`src/rtl/ifc_combine_pipe_if.sv`:
```
// Handshake and data bundle for ifc_combine_pipe: input transfer, result and flow control.
// master = producer/consumer side (testbench or upstream), slave = the pipeline itself.
interface ifc_combine_pipe_if #(
  parameter int NA  = 8,
  parameter int NX  = 16,
  parameter int NCH = 4
);
  localparam int CW = (NCH > 1) ? $clog2(NCH) : 1;

  logic          in_valid;
  logic          in_ready;
  logic [CW-1:0] in_ch;
  logic          in_mode;
  logic          in_clr;
  logic [NA-1:0] a;
  logic [NA-1:0] b;
  logic [NX-1:0] ifc_x;
  logic [NX-1:0] ifc_y;
  logic          out_valid;
  logic          out_ready;
  logic [CW-1:0] out_ch;
  logic [NX-1:0] ifc_z;

  modport master (
    output in_valid, in_ch, in_mode, in_clr, a, b, ifc_x, ifc_y, out_ready,
    input  in_ready, out_valid, out_ch, ifc_z
  );

  modport slave (
    input  in_valid, in_ch, in_mode, in_clr, a, b, ifc_x, ifc_y, out_ready,
    output in_ready, out_valid, out_ch, ifc_z
  );
endinterface

```
`src/rtl/ifc_combine_pipe.sv`:
```
// Two-stage combine/accumulate pipeline: Z = (A|B) | (X+Y), optionally summed into a per-channel accumulator.
// Define IFC_COMBINE_SAT_EN to make the X+Y sum and the accumulation saturate instead of wrapping.
module ifc_combine_pipe #(
  parameter int NA  = 8,
  parameter int NX  = 16,
  parameter int NCH = 4
) (
  input logic clk,
  input logic rst,
  ifc_combine_pipe_if.slave bus
);
  localparam int CW = (NCH > 1) ? $clog2(NCH) : 1;

  if (NX < NA) begin : g_width_check
    $error("ifc_combine_pipe: NX must be >= NA");
  end

  logic          en;
  logic          v1;
  logic          mode1;
  logic          clr1;
  logic [CW-1:0] ch1;
  logic [NX-1:0] l1;
  logic [NX-1:0] s1;
  logic [NX-1:0] s_next;

  logic          out_valid_q;
  logic [CW-1:0] out_ch_q;
  logic [NX-1:0] z_q;
  logic [NX-1:0] acc [NCH];

  logic [NX-1:0] r2;
  logic [NX-1:0] acc_cur;
  logic [NX-1:0] acc_base;
  logic [NX-1:0] acc_sum;
  logic          acc_hit;
  logic          acc_wr;

  assign en           = !out_valid_q || bus.out_ready;
  assign bus.in_ready = rst || en;
  assign bus.out_valid = out_valid_q;
  assign bus.out_ch    = out_ch_q;
  assign bus.ifc_z     = z_q;

`ifdef IFC_COMBINE_SAT_EN
  logic [NX:0] s_full;
  assign s_full = {1'b0, bus.ifc_x} + {1'b0, bus.ifc_y};
  assign s_next = s_full[NX] ? '1 : s_full[NX-1:0];
`else
  assign s_next = bus.ifc_x + bus.ifc_y;
`endif

  always_ff @(posedge clk) begin
    if (rst) begin
      v1    <= 1'b0;
      mode1 <= 1'b0;
      clr1  <= 1'b0;
      ch1   <= '0;
      l1    <= '0;
      s1    <= '0;
    end else if (en) begin
      v1    <= bus.in_valid;
      mode1 <= bus.in_mode;
      clr1  <= bus.in_clr;
      ch1   <= bus.in_ch;
      l1    <= NX'(bus.a | bus.b);
      s1    <= s_next;
    end
  end

  // Channel lookup by comparison so out-of-range indices simply miss instead of indexing past the array.
  always_comb begin
    acc_hit = 1'b0;
    acc_cur = '0;
    for (int i = 0; i < NCH; i++) begin
      if (ch1 == CW'(i)) begin
        acc_hit = 1'b1;
        acc_cur = acc[i];
      end
    end
  end

  assign r2       = l1 | s1;
  assign acc_base = clr1 ? '0 : acc_cur;
  assign acc_wr   = v1 && mode1 && acc_hit;

`ifdef IFC_COMBINE_SAT_EN
  logic [NX:0] acc_full;
  assign acc_full = {1'b0, acc_base} + {1'b0, r2};
  assign acc_sum  = acc_full[NX] ? '1 : acc_full[NX-1:0];
`else
  assign acc_sum = acc_base + r2;
`endif

  // Accumulators live entirely in stage 2, so consecutive same-channel updates chain without a hazard.
  always_ff @(posedge clk) begin
    if (rst) begin
      out_valid_q <= 1'b0;
      out_ch_q    <= '0;
      z_q         <= '0;
      for (int i = 0; i < NCH; i++) begin
        acc[i] <= '0;
      end
    end else if (en) begin
      out_valid_q <= v1;
      if (v1) begin
        out_ch_q <= ch1;
        z_q      <= acc_wr ? acc_sum : r2;
      end
      for (int i = 0; i < NCH; i++) begin
        if (acc_wr && ch1 == CW'(i)) begin
          acc[i] <= acc_sum;
        end
      end
    end
  end
endmodule

```
`src/flat_wrapper.sv`:
```
// flat-port wrapper written by rule: the top's interface ports become plain ports
module ifc_combine_pipe_flat 
#(
  parameter int NA  = 8,
  parameter int NX  = 16,
  parameter int NCH = 4
)
  (clk, rst, bus_in_valid, bus_in_ch, bus_in_mode, bus_in_clr, bus_a, bus_b, bus_ifc_x, bus_ifc_y, bus_out_ready, bus_in_ready, bus_out_valid, bus_out_ch, bus_ifc_z);
  ifc_combine_pipe_if #(.NA(NA), .NX(NX), .NCH(NCH)) bus_i ();
  input logic clk;
  input logic rst;
  input wire logic [$bits(bus_i.in_valid)-1:0] bus_in_valid;
  input wire logic [$bits(bus_i.in_ch)-1:0] bus_in_ch;
  input wire logic [$bits(bus_i.in_mode)-1:0] bus_in_mode;
  input wire logic [$bits(bus_i.in_clr)-1:0] bus_in_clr;
  input wire logic [$bits(bus_i.a)-1:0] bus_a;
  input wire logic [$bits(bus_i.b)-1:0] bus_b;
  input wire logic [$bits(bus_i.ifc_x)-1:0] bus_ifc_x;
  input wire logic [$bits(bus_i.ifc_y)-1:0] bus_ifc_y;
  input wire logic [$bits(bus_i.out_ready)-1:0] bus_out_ready;
  output wire logic [$bits(bus_i.in_ready)-1:0] bus_in_ready;
  output wire logic [$bits(bus_i.out_valid)-1:0] bus_out_valid;
  output wire logic [$bits(bus_i.out_ch)-1:0] bus_out_ch;
  output wire logic [$bits(bus_i.ifc_z)-1:0] bus_ifc_z;
  assign bus_i.in_valid = bus_in_valid;
  assign bus_i.in_ch = bus_in_ch;
  assign bus_i.in_mode = bus_in_mode;
  assign bus_i.in_clr = bus_in_clr;
  assign bus_i.a = bus_a;
  assign bus_i.b = bus_b;
  assign bus_i.ifc_x = bus_ifc_x;
  assign bus_i.ifc_y = bus_ifc_y;
  assign bus_i.out_ready = bus_out_ready;
  assign bus_in_ready = bus_i.in_ready;
  assign bus_out_valid = bus_i.out_valid;
  assign bus_out_ch = bus_i.out_ch;
  assign bus_ifc_z = bus_i.ifc_z;
  ifc_combine_pipe #(.NA(NA), .NX(NX), .NCH(NCH)) u_core (.clk(clk), .rst(rst), .bus(bus_i));
endmodule
```
`config.mk`:
```
export PLATFORM = ihp-sg13g2
export DESIGN_NAME = ifc_combine_pipe_flat
export DESIGN_NICKNAME = d
export VERILOG_FILES = /design/src/rtl/ifc_combine_pipe_if.sv /design/src/rtl/ifc_combine_pipe.sv /design/src/flat_wrapper.sv
export SDC_FILE = /design/constraint.sdc
export NUM_CORES = 1
export LEC_CHECK = 0
export BUFFER_PORTS_ARGS = -buffer_cell sg13g2_buf_2
export CORE_UTILIZATION = 50
export DETAILED_ROUTE_END_ITERATION = 10
export GPL_TIMING_DRIVEN = 0
export PLACE_DENSITY = 0.8
export SYNTH_ARGS = -nofsm -noshare
export SYNTH_HDL_FRONTEND = slang
export SYNTH_SLANG_ARGS = --single-unit
```
`constraint.sdc`:
```
create_clock -name clk -period 2.7 [get_ports clk]
set_input_delay 0.54 -clock clk [delete_from_list [all_inputs] [get_ports clk]]
set_output_delay 0.54 -clock clk [all_outputs]
set_load 0.05 [all_outputs]
```
# ---- Word level (Yosys, flattened, before mapping)
# Memories as Yosys holds them, arrays and structs flattened.
# Index checks and enable logic that the tools add are counted.
dict set report word_totals {
  ramBits 64
  register_bits 56
  out_inout_bits 20
  memories 1
  wordCells 64
  latchBits 0
  mem_bits_ro 0
  input_bits 56
}
# memory depth word_bits rd rd_clocked_by_memory_dff write_ports line_no
set mem_list {}
lappend mem_list {u_core.acc 4 16 4 0 4 ifc_combine_pipe.sv:30} ;# logic [NX-1:0] acc [NCH];
dict set report classes {
  shifts 0
  mul 0
  magnitude_cmp 0
  n_eq_ne 3
  reduce_logical 11
  bitwise 6
  add_sub_neg 2
  muxes 32
  n_div 0
}
# cell n
set ops {}
lappend ops {{two-way mux 16 bit} 10}
lappend ops {{adder 16 bit} 2}
lappend ops {{two-way mux 1 bit} 22}
lappend ops {{OR 16 bit} 1}
lappend ops {{OR 8 bit} 1}
lappend ops {{logical AND 1 bit} 6}
lappend ops {{== test 2 bit, second input constant} 2}
lappend ops {{OR 1 bit} 4}
lappend ops {{== test 2 x 1 -> 1 bit, second input constant} 1}
lappend ops {{logical NOT 2 bit} 1}
lappend ops {{logical OR 1 bit} 2}
lappend ops {{AND reduction 2 bit} 1}
lappend ops {{logical NOT 1 bit} 1}

# ---- Logic depth before layout (Yosys ltp)
# Gate-level depths: netlist of the first run.
dict set report depth {
  word_depth 12
  depth_mapped 14
  mapped_depth_nobuf 11
}

# ---- Worst setup path before layout of the first run
# Ideal clock, no wire load.
dict set report synth_path {
  kind {register to register}
  start {register u_core.ch1[1]}
  end {register u_core.z_q[15], in the netlist u_core.bus.ifc_z[15]}
  path_stages_with_launch 14
  synth_period_minus_slack_ps 2065
  setup_slack_ps 635
  n_path_buf 2
  setup_time_ps 138
  required_time_ps 2562
  arrival_ps 1927
  cell_sequence {dfrbpq_1 buf_16 buf_16 mux2_1 xor2_1 o21ai_1 nand4_1 nor4_1 o21ai_1 o21ai_1 a22oi_1 nor3_2 mux2_1 nor4_1}
}
dict set report synth_via {
  elab_chain_len 8
  word_cells_on_any_way 16
  classes_between {add/sub: 1; eq/ne: 3; mux: 10; reduce/logical: 2}
}
# item line_no
set synth_lines {}
lappend synth_lines {{start, declared} ifc_combine_pipe.sv:22} ;# logic [CW-1:0] ch1;
lappend synth_lines {{start signal, assigned} ifc_combine_pipe.sv:65} ;# ch1 <= bus.in_ch;
lappend synth_lines {{logical NOT 2 bit} ifc_combine_pipe.sv:76} ;# if (ch1 == CW'(i)) begin
lappend synth_lines {{two-way mux 16 bit (4 in a row)} ifc_combine_pipe.sv:76}
lappend synth_lines {{two-way mux 16 bit} ifc_combine_pipe.sv:84} ;# assign acc_base = clr1 ? '0 : acc_cur;
lappend synth_lines {{adder 16 bit} ifc_combine_pipe.sv:92} ;# assign acc_sum = acc_base + r2;
lappend synth_lines {{two-way mux 16 bit *} ifc_combine_pipe.sv:108} ;# z_q <= acc_wr ? acc_sum : r2;
lappend synth_lines {{end signal, assigned} ifc_combine_pipe.sv:108}
lappend synth_lines {{end, declared} ifc_combine_pipe.sv:29} ;# logic [NX-1:0] z_q;
# Mark *: on every way between the ends. The rest lies on a longest branch, timed or not.
# A chain may end at the register's enable or synchronous reset.

# ---- Final worst setup path of the first run
dict set report layout_path {
  start {register u_core.ch1[0]}
  end {register u_core.z_q[15], in the netlist u_core.bus.ifc_z[15]}
}
# Same word-level chain as after synthesis.

==> results, run 1 <==
- Of the cells placed in the final design, the portion with a size suffix greater than 1 is 0.0990.
- The max-slew violation total from the final report is 0.
- The fraction of post-synthesis cell area in the top cell type by area is 0.439.
- The largest net degree at the start of global routing is 17.
- The shortest period the worst path allows is 2600 ps.
- The mean instance size in the synthesized netlist is 15.3 um2.
- The synthesized netlist occupies a cell area of 12,500 um2.
- The number of design rule violations left after detail routing is 0.
- For this run, the leading register cell type out of synthesis is dfrbpq_1.
- Detailed routing inserted a total of 6,431 vias.
- The biggest area contributor in the post-synthesis netlist is dfrbpq_1.
- The worst slew margin relative to its limit is 0.813.
- In this run the remaining antenna-violating nets after routing total 0.
- The critical path is of the reg -> reg type.
- The largest individual stage delay along the critical path comes from the cell buf_1.
- Dividing the final minimum period by the clock period gives 0.962.
- In this run the core area contains 41 standard-cell rows.
- In this run the worst hold path is classified as reg -> reg.
- The number of H-tree levels is 4.
- Global routing finished with a remaining overflow of 0.
- The number of warnings printed during yosys synthesis is 1.
- The placed cell count is 1,040.
- The number of max-fanout violations in the final report was 1.
- Using the TritonRoute via totals, the vias-per-cell ratio works out to 6.06.
- By area the synthesized netlist is led by dfrbpq_1 44%, o21ai_1 8.0%, nand2_1 7.7%, mux4_1 4.9%, nor2_1 4.5%.
- The total of flip-flops plus latches after synthesis is 112.
- The wire length of the first global-routing pass is 42.9 mm.
- The die covers 37,300 um2.
- The count of unique library cells instantiated by Yosys is 34.
- Synthesis produced 819 cells.
- The area growth from synthesis to layout is 20.3%.
- The floorplan core area is 24,400 um2.
- The maximum single-stage delay on the critical path is 220 ps.
- The number of iterations in the first detailed-routing pass is 4.
- The flow inserted 0 tap cells.
- Of the synthesized area, sequential elements account for 0.439.
- The largest buffer count on any clock path is 2.
- The root buffer selected by CTS is buf_8.
- In this run the vertical extent of the chip is 193 um.
- In this run the count of I/O pins placed on the die edge is 76.
- The TritonCTS clock tree is built.
- The signal on the critical path passes through buf_8 > buf_8 > buf_1 > mux4_1 > buf_2 > xnor2_1 > nand4_1 > buf_2 > nor4_2 > o21ai_1 > o21ai_1 > buf_2 > a22oi_1 > buf_1 > nor2_2 > mux2_1 > nor4_1.
- The flow ran to the end, but the final reports show violations.
- The number of filler instances in the final layout is 1,271.
- For the worst setup path, the data required time is 2850 ps.
- The critical path arrival is 2740 ps.
- The analysis attributes to cell leakage a power of 668 nW.
- The number of DRC markers after the initial detailed-route iteration is 363.
- For this run, the post-layout net count is 1,119.
- The critical path launch point type is a register.
- The highest attainable clock frequency is 0.385 GHz.
- The transition at the pin with the smallest max-transition slack is 469 ps.
- The worst-case IR drop observed on VDD is 3.85 mV.
- The count of placed standard cells in the final layout, fillers left out is 1,061.
- The number of antenna violations at the first check in global routing is 0.
- The worst slack on hold paths is 285 ps.
- The number of setup violations in the final report is 0.
- The number of inserted diodes is 0.
- The total half-perimeter wirelength after legalization and detailed placement is 22.2 mm.
- The tool flagged a number of max-cap violations equal to 0.
- The largest fanout of any net on the critical path is 8.
- The clock reaches the later pin of the worst-skew pair after 300 ps.
- The final reports fail on max-fanout violations.
- The total count of hold-check failures in the final report was 0.
- After clock tree synthesis, the clock-pin slew on the worst setup and hold paths is 30 ps.
- Setup total negative slack on the finished layout was measured at 0 ps.
- The aggregate global-route resource usage is 0.102.
- In this run the tool buffered the top-level ports with 72 buffer cells.
- Dividing the detail-routed wire length by the instance count gives 26.3 um.
- Buffers inserted during clock tree synthesis total 17.
- The via count of the first global-routing pass is 6,421.
- The total clock sinks is 112.
- Summed over all layers, the routed wires come to 27.9 mm.
- Routability-driven placement finished with a final weighted congestion of 0.533.
- Power spread over the standard cell area amounts to 281 nW/um2.
- The effective utilization at floorplan is 0.512.
- The most frequent cell on the critical path is buf_2.
- STA classifies the critical path endpoint as a register.
- The die is 193 um wide.
- The worst clock skew on the final layout is 8.01 ps.
## kinds of logic after synthesis
kind of cell / share of synthesized area
other: 0.000581
buffers and inverters: 0.0550
AO/OA/AOI/OAI: 0.133
multiplexers: 0.0648
AND/OR/NAND/NOR: 0.244
flip-flops: 0.439
XOR/XNOR: 0.0639
## metal layers
layer,track usage,routed length (um),vias to the layer above
Metal5,0,65,-
Metal3,0.157,11900,244
Metal2,0.245,13900,2901
Metal1,-,-,3278
Metal4,0.0143,2080,8
## synth_stat cells, drive strengths merged, types with 16 or more instances
cell and n:
xor2 22, buf 62, inv 23, nor2 78, nor3 49, o21ai 110
xnor2 33, nand2 133, mux4 16, dfrbpq 112, a21oi 44, or2 17
## placed cells by master (no fill, tap or decap), drive strengths merged, types with 6 or more instances in the layout
cell type and instances:
a21o 7, a21oi 44, a221oi 6, a22oi 8, and2 15, buf 193
dfrbpq 112, inv 23, mux2 11, mux4 16, nand2 133, nand2b 13
nand3 13, nand4 8, nor2 78, nor2b 13, nor3 49, nor4 7
o21ai 110, or2 17, or3 11, tiehi 112, xnor2 33, xor2 22
## area by class of cell
type	instances	area, um2	area share
flip-flops and latches	112	5490	0.365
tie cells	112	813	0.0541
inverters	23	125	0.00833
plain buffers	62	562	0.0374
repair buffers	114	971	0.0646
clock buffers	17	749	0.0499
multi-input cells	621	6320	0.421
## where the power goes
| part | switching [W] | internal, W |
|---|---|---|
| Sequential | 0.0000268 | 0.00233 |
| Clock | 0.000452 | 0.000887 |
| Combinational | 0.000328 | 0.000206 |
| Total | 0.000807 | 0.00342 |
## sequential cells by signal, indices dropped and copies added (netlist names)
signal and flops:
u_core.acc 64, u_core.bus.ifc_z 16, u_core.bus.out_ch 2, u_core.bus.out_valid 1
u_core.ch1 2, u_core.clr1 1, u_core.l1 8, u_core.mode1 1
u_core.s1 16, u_core.v1 1
## path summary, 6_finish.rpt
path | from | end | slack (ps) | cells past startpoint
hold / removal | u_core.acc[2][1] | u_core.acc[2][1] | 280 | 2
hold reg to reg | u_core.acc[2][1] | u_core.acc[2][1] | 280 | 2
setup reg to reg | u_core.ch1[0] | u_core.bus.ifc_z[15] | 100 | 17
setup / recovery | u_core.ch1[0] | u_core.bus.ifc_z[15] | 100 | 17
## critical path, delay by kind of cell, from the launching register on
family / cells / cell delay (ps)
buf+inv: 7 / 910
simple gates: 4 / 530
mux: 2 / 400
compound gates: 3 / 310
flops: 1 / 190
xor+xnor: 1 / 80
## metrics by stage
stage                      util  power [W]  setup WS [ps]  instance area, um2
after floorplan               -    0.00273            635               13300
after global placement    0.572    0.00287            223               14000
after detailed placement  0.583    0.00290          -81.7               14200
after CTS                 0.614    0.00424           6.69               15000
after global routing      0.616    0.00436          -33.5               15000
final                     0.616    0.00423            103               15000
## repair_timing
| action | CTS | global route |
|---|---|---|
| setup endpoints to repair | 1 | 10 |
| setup buffers | 0 | 4 |
| gates resized for setup | 1 | 2 |
| pin swaps | 0 | 3 |
| hold endpoints to repair | 0 | 0 |
| gates cloned | 0 | 0 |
| hold buffers | 0 | 0 |
(Power assumes the default switching activity.)
==> inputs of run 2 (changes only) <==
PLACE_DENSITY = unset   (was 0.8)
PLACE_DENSITY_LB_ADDON = 0.08   (was unset)
clock period = 2.25 ns   (was 2.7 ns; I/O delays follow)
==> results, run 2 (synthesized netlist as in run 1, its figures left out) <==
- The run finished, with violations left.
- The final reports fail on max-fanout violations.
- The largest fanout of any net on the critical path is 8 (unchanged).
- The most common library cell in the layout ignoring fill and taps is nand2_1.
- The average via count per standard cell is 5.83 (-3.9%).
- The total grt overflow is 0 (unchanged).
- The routed wire length per instance is 26.2 um (-0.20%).
- The worst slack on hold paths came to 282 ps (-2.83 ps).
- The worst clock skew on the final layout came to 5.57 ps (-2.44 ps).
- The total count of hold-check failures in the final report is 0 (unchanged).
- The fraction of power spent switching nets is 0.194 (+0.00293).
- The depth of the worst register-to-register path is 16 (-1).
- On the critical path, the stage with the largest delay is an instance of dfrbpq_2.
- The setup TNS is 0 ps (unchanged).
- The aggregate global-route resource usage is 0.105 (+0.00351).
- The shortest period the worst path allows came to 2190 ps (-403 ps).
- The total internal power came to 0.00413 W (+21%).
- The number of H-tree levels was 4 (unchanged).
- The max-slew violation total from the final report is 0 (unchanged).
- The transition at the pin with the smallest max-transition slack was 459 ps (-9.33 ps).
- The endpoint required time on the critical path is 2420 ps (-430 ps).
- Compared with the post-synthesis result, the final layout area differs by 24.4%.
- The height of the die is 193 um (unchanged).
- The via count of the first global-routing pass is 6,434 (+0.20%).
- The number of iterations in the first detailed-routing pass is 4 (unchanged).
- The largest buffer count on any clock path was 2 (unchanged).
- The fraction of power consumed by sequential logic came to 0.551 (-0.006).
- The most frequent cell on the critical path is buf_16.
- The proportion of power drawn by the clock network came to 0.316 (about the same).
- Counting flops per register, the top entry is u_core.acc.
- The capture endpoint of the worst hold path is u_core.acc[2][1].
- The root buffer selected by CTS is buf_8.
- The placer congestion estimate was 0.554 (+3.8%).
- The number of filler instances in the final layout is 1,288 (+1.3%).
- The total routed wire length on the Metal2 layer came to 14.8 mm (+6.5%).
- The largest net degree at the start of global routing is 17 (unchanged).
- The count of boundary I/O pins is 76 (unchanged).
- The count of inserted tapcells is 0 (unchanged).
- The number of design rule violations left after detail routing came to 0 (unchanged).
- The number of DRC markers after the initial detailed-route iteration is 285 (-21%).
- The maximum single-stage delay on the critical path is 200 ps (-20 ps).
- The startpoint identified for the worst register-to-register timing path is u_core.ch1[1].
- The ratio of final minimum period to clock period is 0.975 (+0.0134).
- The depth of the worst hold-timing path is 2 (unchanged).
- The number of flip-flops under the largest register name was 64 (unchanged).
- The die boundary width is 193 um (unchanged).
- The later-pin clock latency in the skew report is 300 ps (about the same).
- STA classifies the critical path endpoint as a register.
- The total half-perimeter wirelength after legalization and detailed placement is 22.5 mm (+1.7%).
- The number of max-cap violations is 0 (unchanged).
- The flop-to-flop setup slack was 60 ps (-50 ps).
- The number of setup violations in the final report is 0 (unchanged).
- The total die area came to 37,300 um2 (unchanged).
- The register clock-pin slew on the reported worst setup and hold paths is 30 ps (about the same).
- The critical path arrival is 2360 ps (-380 ps).
- The final core utilization was 0.637 (+0.0208).
- The static leakage power is 636 nW (-4.8%).
- The sum of routed wire length over all layers is 28.7 mm (+2.9%).
- The net total in the final layout is 1,152 (+2.9%).
- The detailed-routed wire length on Metal4 came to 1.21 mm (-42%).
- Setup repair after global routing could not meet its margin everywhere.
- The family with the most delay on the worst path is simple AND/OR/NAND/NOR gates.
- The placed cell count is 1,040 (unchanged).
- The remaining antenna violation count after routing came to 0 (unchanged).
- The number of max-fanout violations in the final report is 1 (unchanged).
- The worst slew margin relative to its limit is 0.817 (+0.00372).
- The number of buffers added on ports was 72 (unchanged).
- The count of placed standard cells in the final layout, fillers left out is 1,094 (+3.1%).
- The maximum vdd ir drop is 5.45 mV (+42%).
- The number of CTS-inserted buffers is 17 (unchanged).
- The total clock sinks is 112 (unchanged).
- The worst setup path is launched from a register.
- The placement row count is 41 (unchanged).
- The effective utilization at floorplan came to 0.512 (unchanged).
- The number of inserted diodes came to 0 (unchanged).
- The worst setup path is of the reg -> reg kind.
- The total power is 0.00513 W (+21%).
- The part of the power in combinational logic is 0.133 (+0.007).
- The reg-to-reg endpoint is u_core.bus.ifc_z[15].
- The fraction of final layout cells sized beyond drive strength 1 is 0.122 (+0.0226).
- The wire length of the first global-routing pass is 43.6 mm (+1.5%).
- The highest attainable clock frequency came to 0.456 GHz (+18%).
- The number of buffers and inverters on the critical path came to 5 (-2).
- The sum of Metal3 wire segment lengths after detailed routing is 12.7 mm (+7.2%).
- The TritonCTS clock tree is built.
- The path category of the worst min-delay check is reg -> reg.
- The via count was 6,374 (-0.89%).
- The number of antenna violations at the first check in global routing is 0 (unchanged).
- The number of buffers inserted by hold repair at cts came to 0 (unchanged).
- Traced cell by cell, the critical path runs through buf_16 > buf_16 > buf_16 > mux2_1 > xor2_1 > o21ai_1 > nand4_1 > buf_2 > nor4_2 > nor3_2 > o21ai_1 > a22oi_1 > nor3_2 > buf_8 > mux2_1 > nor4_2.
- Leaving out fill and tap cells, the most frequent cells in the layout are 130 x nand2_1, 112 x buf_1, 112 x tiehi, 111 x dfrbpq_1, 110 x o21ai_1.
- The net load switching power is 0.000994 W (+23%).
- The ratio of total power to cell area is 330 nW/um2 (+17%).
- The floorplan core area is 24,400 um2 (unchanged).
- The worst hold path startpoint is u_core.acc[2][1].
## run 2: area by class of cell
cell class / instances / area [um2] / share of cell area
Buffer: 62 / 591 / 0.0381
Tie cell: 112 / 813 / 0.0523
Timing Repair Buffer: 147 / 1380 / 0.0887
Multi-Input combinational cell: 621 / 6390 / 0.411
Inverter: 23 / 125 / 0.00806
Sequential cell: 112 / 5490 / 0.353
Clock buffer: 17 / 749 / 0.0482
## run 2: worst reg2reg max path: cells and delay by family (launching register included)
kind | cells | stage delay, ps
AO/OA/AOI/OAI | 3 | 420
XOR/XNOR | 1 | 100
buffers and inverters | 5 | 460
flip-flops | 1 | 200
multiplexers | 2 | 340
AND/OR/NAND/NOR | 5 | 530
## run 2: per-stage QoR
stage | setup WS, ps | area, um2
6_report | 55.4 | 15500
5_1_grt | -84.6 | 15500
4_1_cts | 1.50 | 15100
3_5_place_dp | -575 | 14200
3_3_place_gp | -264 | 14000
2_1_floorplan | 185 | 13300
## run 2: repair_timing
action | CTS | global route
gates cloned | 0 | 0
pin swaps | 7 | 40
resized for setup | 13 | 18
setup buffers | 9 | 28
endpoints found under the setup margin | 47 | 27
## run 2: worst max path at each step
stage                             start                   end  slack (ps)  depth (start not counted)
after floorplan           u_core.ch1[1]  u_core.bus.ifc_z[15]         180                         13
after global placement    u_core.ch1[1]  u_core.bus.ifc_z[15]        -260                         13
after detailed placement  u_core.ch1[1]  u_core.bus.ifc_z[15]        -580                         14
after CTS                 u_core.ch1[1]     u_core.acc[3][15]           2                         17
after global routing      u_core.ch1[1]  u_core.bus.ifc_z[15]         -80                         16
final                     u_core.ch1[1]  u_core.bus.ifc_z[15]          60                         16
## run 2: power groups by stage
| stage | Combinational (W) | Clock (W) | Sequential (W) |
|---|---|---|---|
| after floorplan | 0.000403 | 0 | 0.00287 |
| after CTS | 0.000644 | 0.00164 | 0.00282 |
| after detailed placement | 0.000633 | 0 | 0.00285 |
| after global routing | 0.000749 | 0.00171 | 0.00283 |
| final | 0.000681 | 0.00162 | 0.00283 |
| after global placement | 0.000611 | 0 | 0.00285 |
## run 2: layer usage
layer   vias to the layer above  global-route usage  share of wire
Metal5                        -                   0              0
Metal2                     2876               0.253           0.51
Metal3                      158               0.170           0.44
Metal1                     3340                   -              -
Metal4                        0             0.00574          0.042
==> inputs of run 3 (changes only) <==
CORE_ASPECT_RATIO = 1.75   (was unset)
MAX_ROUTING_LAYER = Metal4   (was unset)
==> results, run 3 (synthesized netlist as in run 1, its figures left out) <==
- The largest fanout of any net on the critical path came to 7 (-1).
- The max-slew violation total from the final report was 0 (unchanged).
- The flop-to-flop setup slack is -40 ps (-90 ps).
- The number of buffers added on ports is 72 (unchanged).
- The proportion of power drawn by the clock network is 0.317 (about the same).
- The transition at the pin with the smallest max-transition slack was 426 ps (-33.5 ps).
- The fraction of power spent switching nets is 0.194 (+0.000501).
- The count of boundary I/O pins was 76 (unchanged).
- The total die area is 37,700 um2 (+1.2%).
- The reg-to-reg endpoint is u_core.bus.ifc_z[15].
- The maximum vdd ir drop is 8.41 mV (+54%).
- The total half-perimeter wirelength after legalization and detailed placement is 23.8 mm (+5.7%).
- The ratio of total power to cell area came to 331 nW/um2 (+0.34%).
- The most common library cell in the layout ignoring fill and taps is nand2_1.
- The worst clock skew on the final layout came to 9.57 ps (+4.00 ps).
- In the layout the commonest cells are 131 x nand2_1, 112 x tiehi, 111 x dfrbpq_1, 110 x o21ai_1, 107 x buf_1.
- The effective utilization at floorplan is 0.514 (+0.00214).
- The sum of routed wire length over all layers came to 29.9 mm (+4.0%).
- The via count of the first global-routing pass came to 6,260 (-2.7%).
- The count of inserted tapcells is 0 (unchanged).
- The wire length of the first global-routing pass is 44.2 mm (+1.4%).
- The total count of hold-check failures in the final report is 0 (unchanged).
- The net load switching power was 0.000997 W (+0.31%).
- The number of iterations in the first detailed-routing pass is 5 (+1).
- The placer congestion estimate is 0.652 (+18%).
- The aggregate global-route resource usage is 0.149 (+0.0441).
- The total grt overflow is 0 (unchanged).
- The critical path launch point type is a register.
- The endpoint required time on the critical path came to 2410 ps (about the same).
- The highest attainable clock frequency was 0.437 GHz (-4.0%).
- The maximum single-stage delay on the critical path is 260 ps (+60 ps).
- The total power is 0.00513 W (about the same).
- The total clock sinks is 112 (unchanged).
- The via count is 6,637 (+4.1%).
- STA classifies the critical path endpoint as a register.
- The static leakage power is 629 nW (-1.0%).
- The part of the power in combinational logic came to 0.133 (about the same).
- The number of inserted diodes is 0 (unchanged).
- The largest buffer count on any clock path was 2 (unchanged).
- Setup repair after global routing could not meet its margin everywhere.
- The number of flip-flops under the largest register name came to 64 (unchanged).
- The critical path is of the reg -> reg type.
- In this run the worst setup path terminates at u_core.bus.ifc_z[15].
- The final core utilization is 0.638 (+0.000796).
- The run finished, with violations left.
- For this design, the slowest cell found on the critical path is mux4_1.
- The height of the die came to 244 um (+26%).
- Relative to the synthesized area, the layout overhead comes to 24.0%.
- The number of buffers inserted by hold repair at cts is 0 (unchanged).
- The total internal power was 0.00413 W (about the same).
- The remaining antenna violation count after routing is 0 (unchanged).
- The die boundary width is 154 um (-20%).
- The placement row count came to 54 (+32%).
- The register clock-pin slew on the reported worst setup and hold paths is 30 ps (about the same).
- The number of max-cap violations is 0 (unchanged).
- The largest net degree at the start of global routing is 17 (unchanged).
- The fraction of power consumed by sequential logic is 0.550 (about the same).
- The number of setup violations in the final report came to 7 (+7).
- The most critical setup path has its startpoint at u_core.ch1[1].
- The setup slack of the critical path after layout was -36.9 ps (-92.3 ps).
- The number of CTS-inserted buffers is 17 (unchanged).
- The number of H-tree levels is 4 (unchanged).
- The path category of the worst min-delay check is reg -> reg.
- The routed wire length per instance is 27.4 um (+4.3%).
- The net total in the final layout was 1,149 (-0.26%).
- The number of DRC markers after the initial detailed-route iteration was 463 (+62%).
- The average via count per standard cell is 6.08 (+4.4%).
- The root buffer cell chosen for the clock tree is buf_8.
- The number of design rule violations left after detail routing is 0 (unchanged).
- The checks that failed: max-fanout violations, negative setup slack.
- The later-pin clock latency in the skew report came to 300 ps (about the same).
- The fraction of final layout cells sized beyond drive strength 1 is 0.122 (+0.000334).
- The depth of the worst register-to-register path was 15 (-1).
- The worst slew margin relative to its limit is 0.830 (+0.0133).
- The worst slack at placement is -615 ps (-39.5 ps).
- The number of max-fanout violations in the final report is 1 (unchanged).
- The worst slack on hold paths was 281 ps (-1.14 ps).
- The critical path arrival is 2440 ps (+80 ps).
- The worst register-to-register path begins at u_core.ch1[1].
- The TritonCTS clock tree is built.
- The largest register by flop count is u_core.acc.
- The critical path goes through buf_16 > buf_2 > mux4_1 > nor2_1 > a221oi_1 > nor2_2 > nor4_2 > o21ai_1 > o21ai_1 > buf_1 > a22oi_1 > buf_2 > nor2_2 > mux2_1 > nor4_2.
- The floorplan core area is 24,300 um2 (-0.42%).
- The number of antenna violations at the first check in global routing is 0 (unchanged).
- The shortest period the worst path allows came to 2290 ps (+92.3 ps).
- The ratio of final minimum period to clock period is 1.02 (+0.0410).
==> run 3: changes by cell type in the layout (fill, tap and decap cells not counted), sizes merged <==
cell	before	now
buf	226	223
==> run 3: critical path, delay by kind of cell, from the launching register on <==
kind	cells	cell delay, ps
buffers and inverters	4	380
multiplexers	2	440
AND/OR/NAND/NOR	5	580
AO/OA/AOI/OAI	4	530
flip-flops	1	190
==> run 3: metrics by stage <==
step | instance area (um2) | setup TNS [ps] | instances
floorplan | 13300 | 0 | 930
global placement | 14000 | -1080 | 1002
detailed placement | 14200 | -15520 | 1040
CTS | 15100 | 0 | 1062
global route | 15500 | -1670 | 1091
finish | 15500 | -89.9 | 1091
==> run 3: worst min-delay path by stage <==
stage          slack (ps)               end  depth (start not counted)        startpoint
2_1_floorplan         260  u_core.acc[1][0]                          2  u_core.acc[1][0]
3_3_place_gp          270  u_core.acc[3][5]                          2  u_core.acc[3][5]
3_5_place_dp          280  u_core.acc[0][1]                          2  u_core.acc[0][1]
4_1_cts               280  u_core.acc[0][1]                          2  u_core.acc[0][1]
5_1_grt               290     u_core.ch1[0]                          3      bus_in_ch[0]
6_report              280  u_core.acc[3][2]                          2  u_core.acc[3][2]
==> run 3: area by class of cell <==
cell class | count | area, um2
fillers | 1293 | 8810
multi-input cells | 621 | 6380
flip-flops and latches | 112 | 5490
repair buffers | 144 | 1330
tie cells | 112 | 813
clock buffers | 17 | 749
plain buffers | 62 | 602
inverters | 23 | 125
==> run 3: what timing repair did <==
| item | 4_1_cts | 5_1_grt |
|---|---|---|
| resized for setup | 16 | 18 |
| setup buffers | 5 | 29 |
| endpoints found under the setup margin | 56 | 43 |
| pin swaps | 14 | 25 |
==> run 3: routing by layer <==
metal	track usage	wire length, um
Metal2	0.289	15800
Metal3	0.143	11300
Metal4	0.0184	2820
Metal5	-	0
==> run 3: power groups by stage <==
| stage | combinational, W | clock [W] | sequential (W) |
|---|---|---|---|
| finish | 0.000682 | 0.00162 | 0.00282 |
| global placement | 0.000610 | 0 | 0.00285 |
| floorplan | 0.000403 | 0 | 0.00287 |
| detailed placement | 0.000634 | 0 | 0.00285 |
| global route | 0.000746 | 0.00172 | 0.00283 |
| CTS | 0.000646 | 0.00164 | 0.00282 |
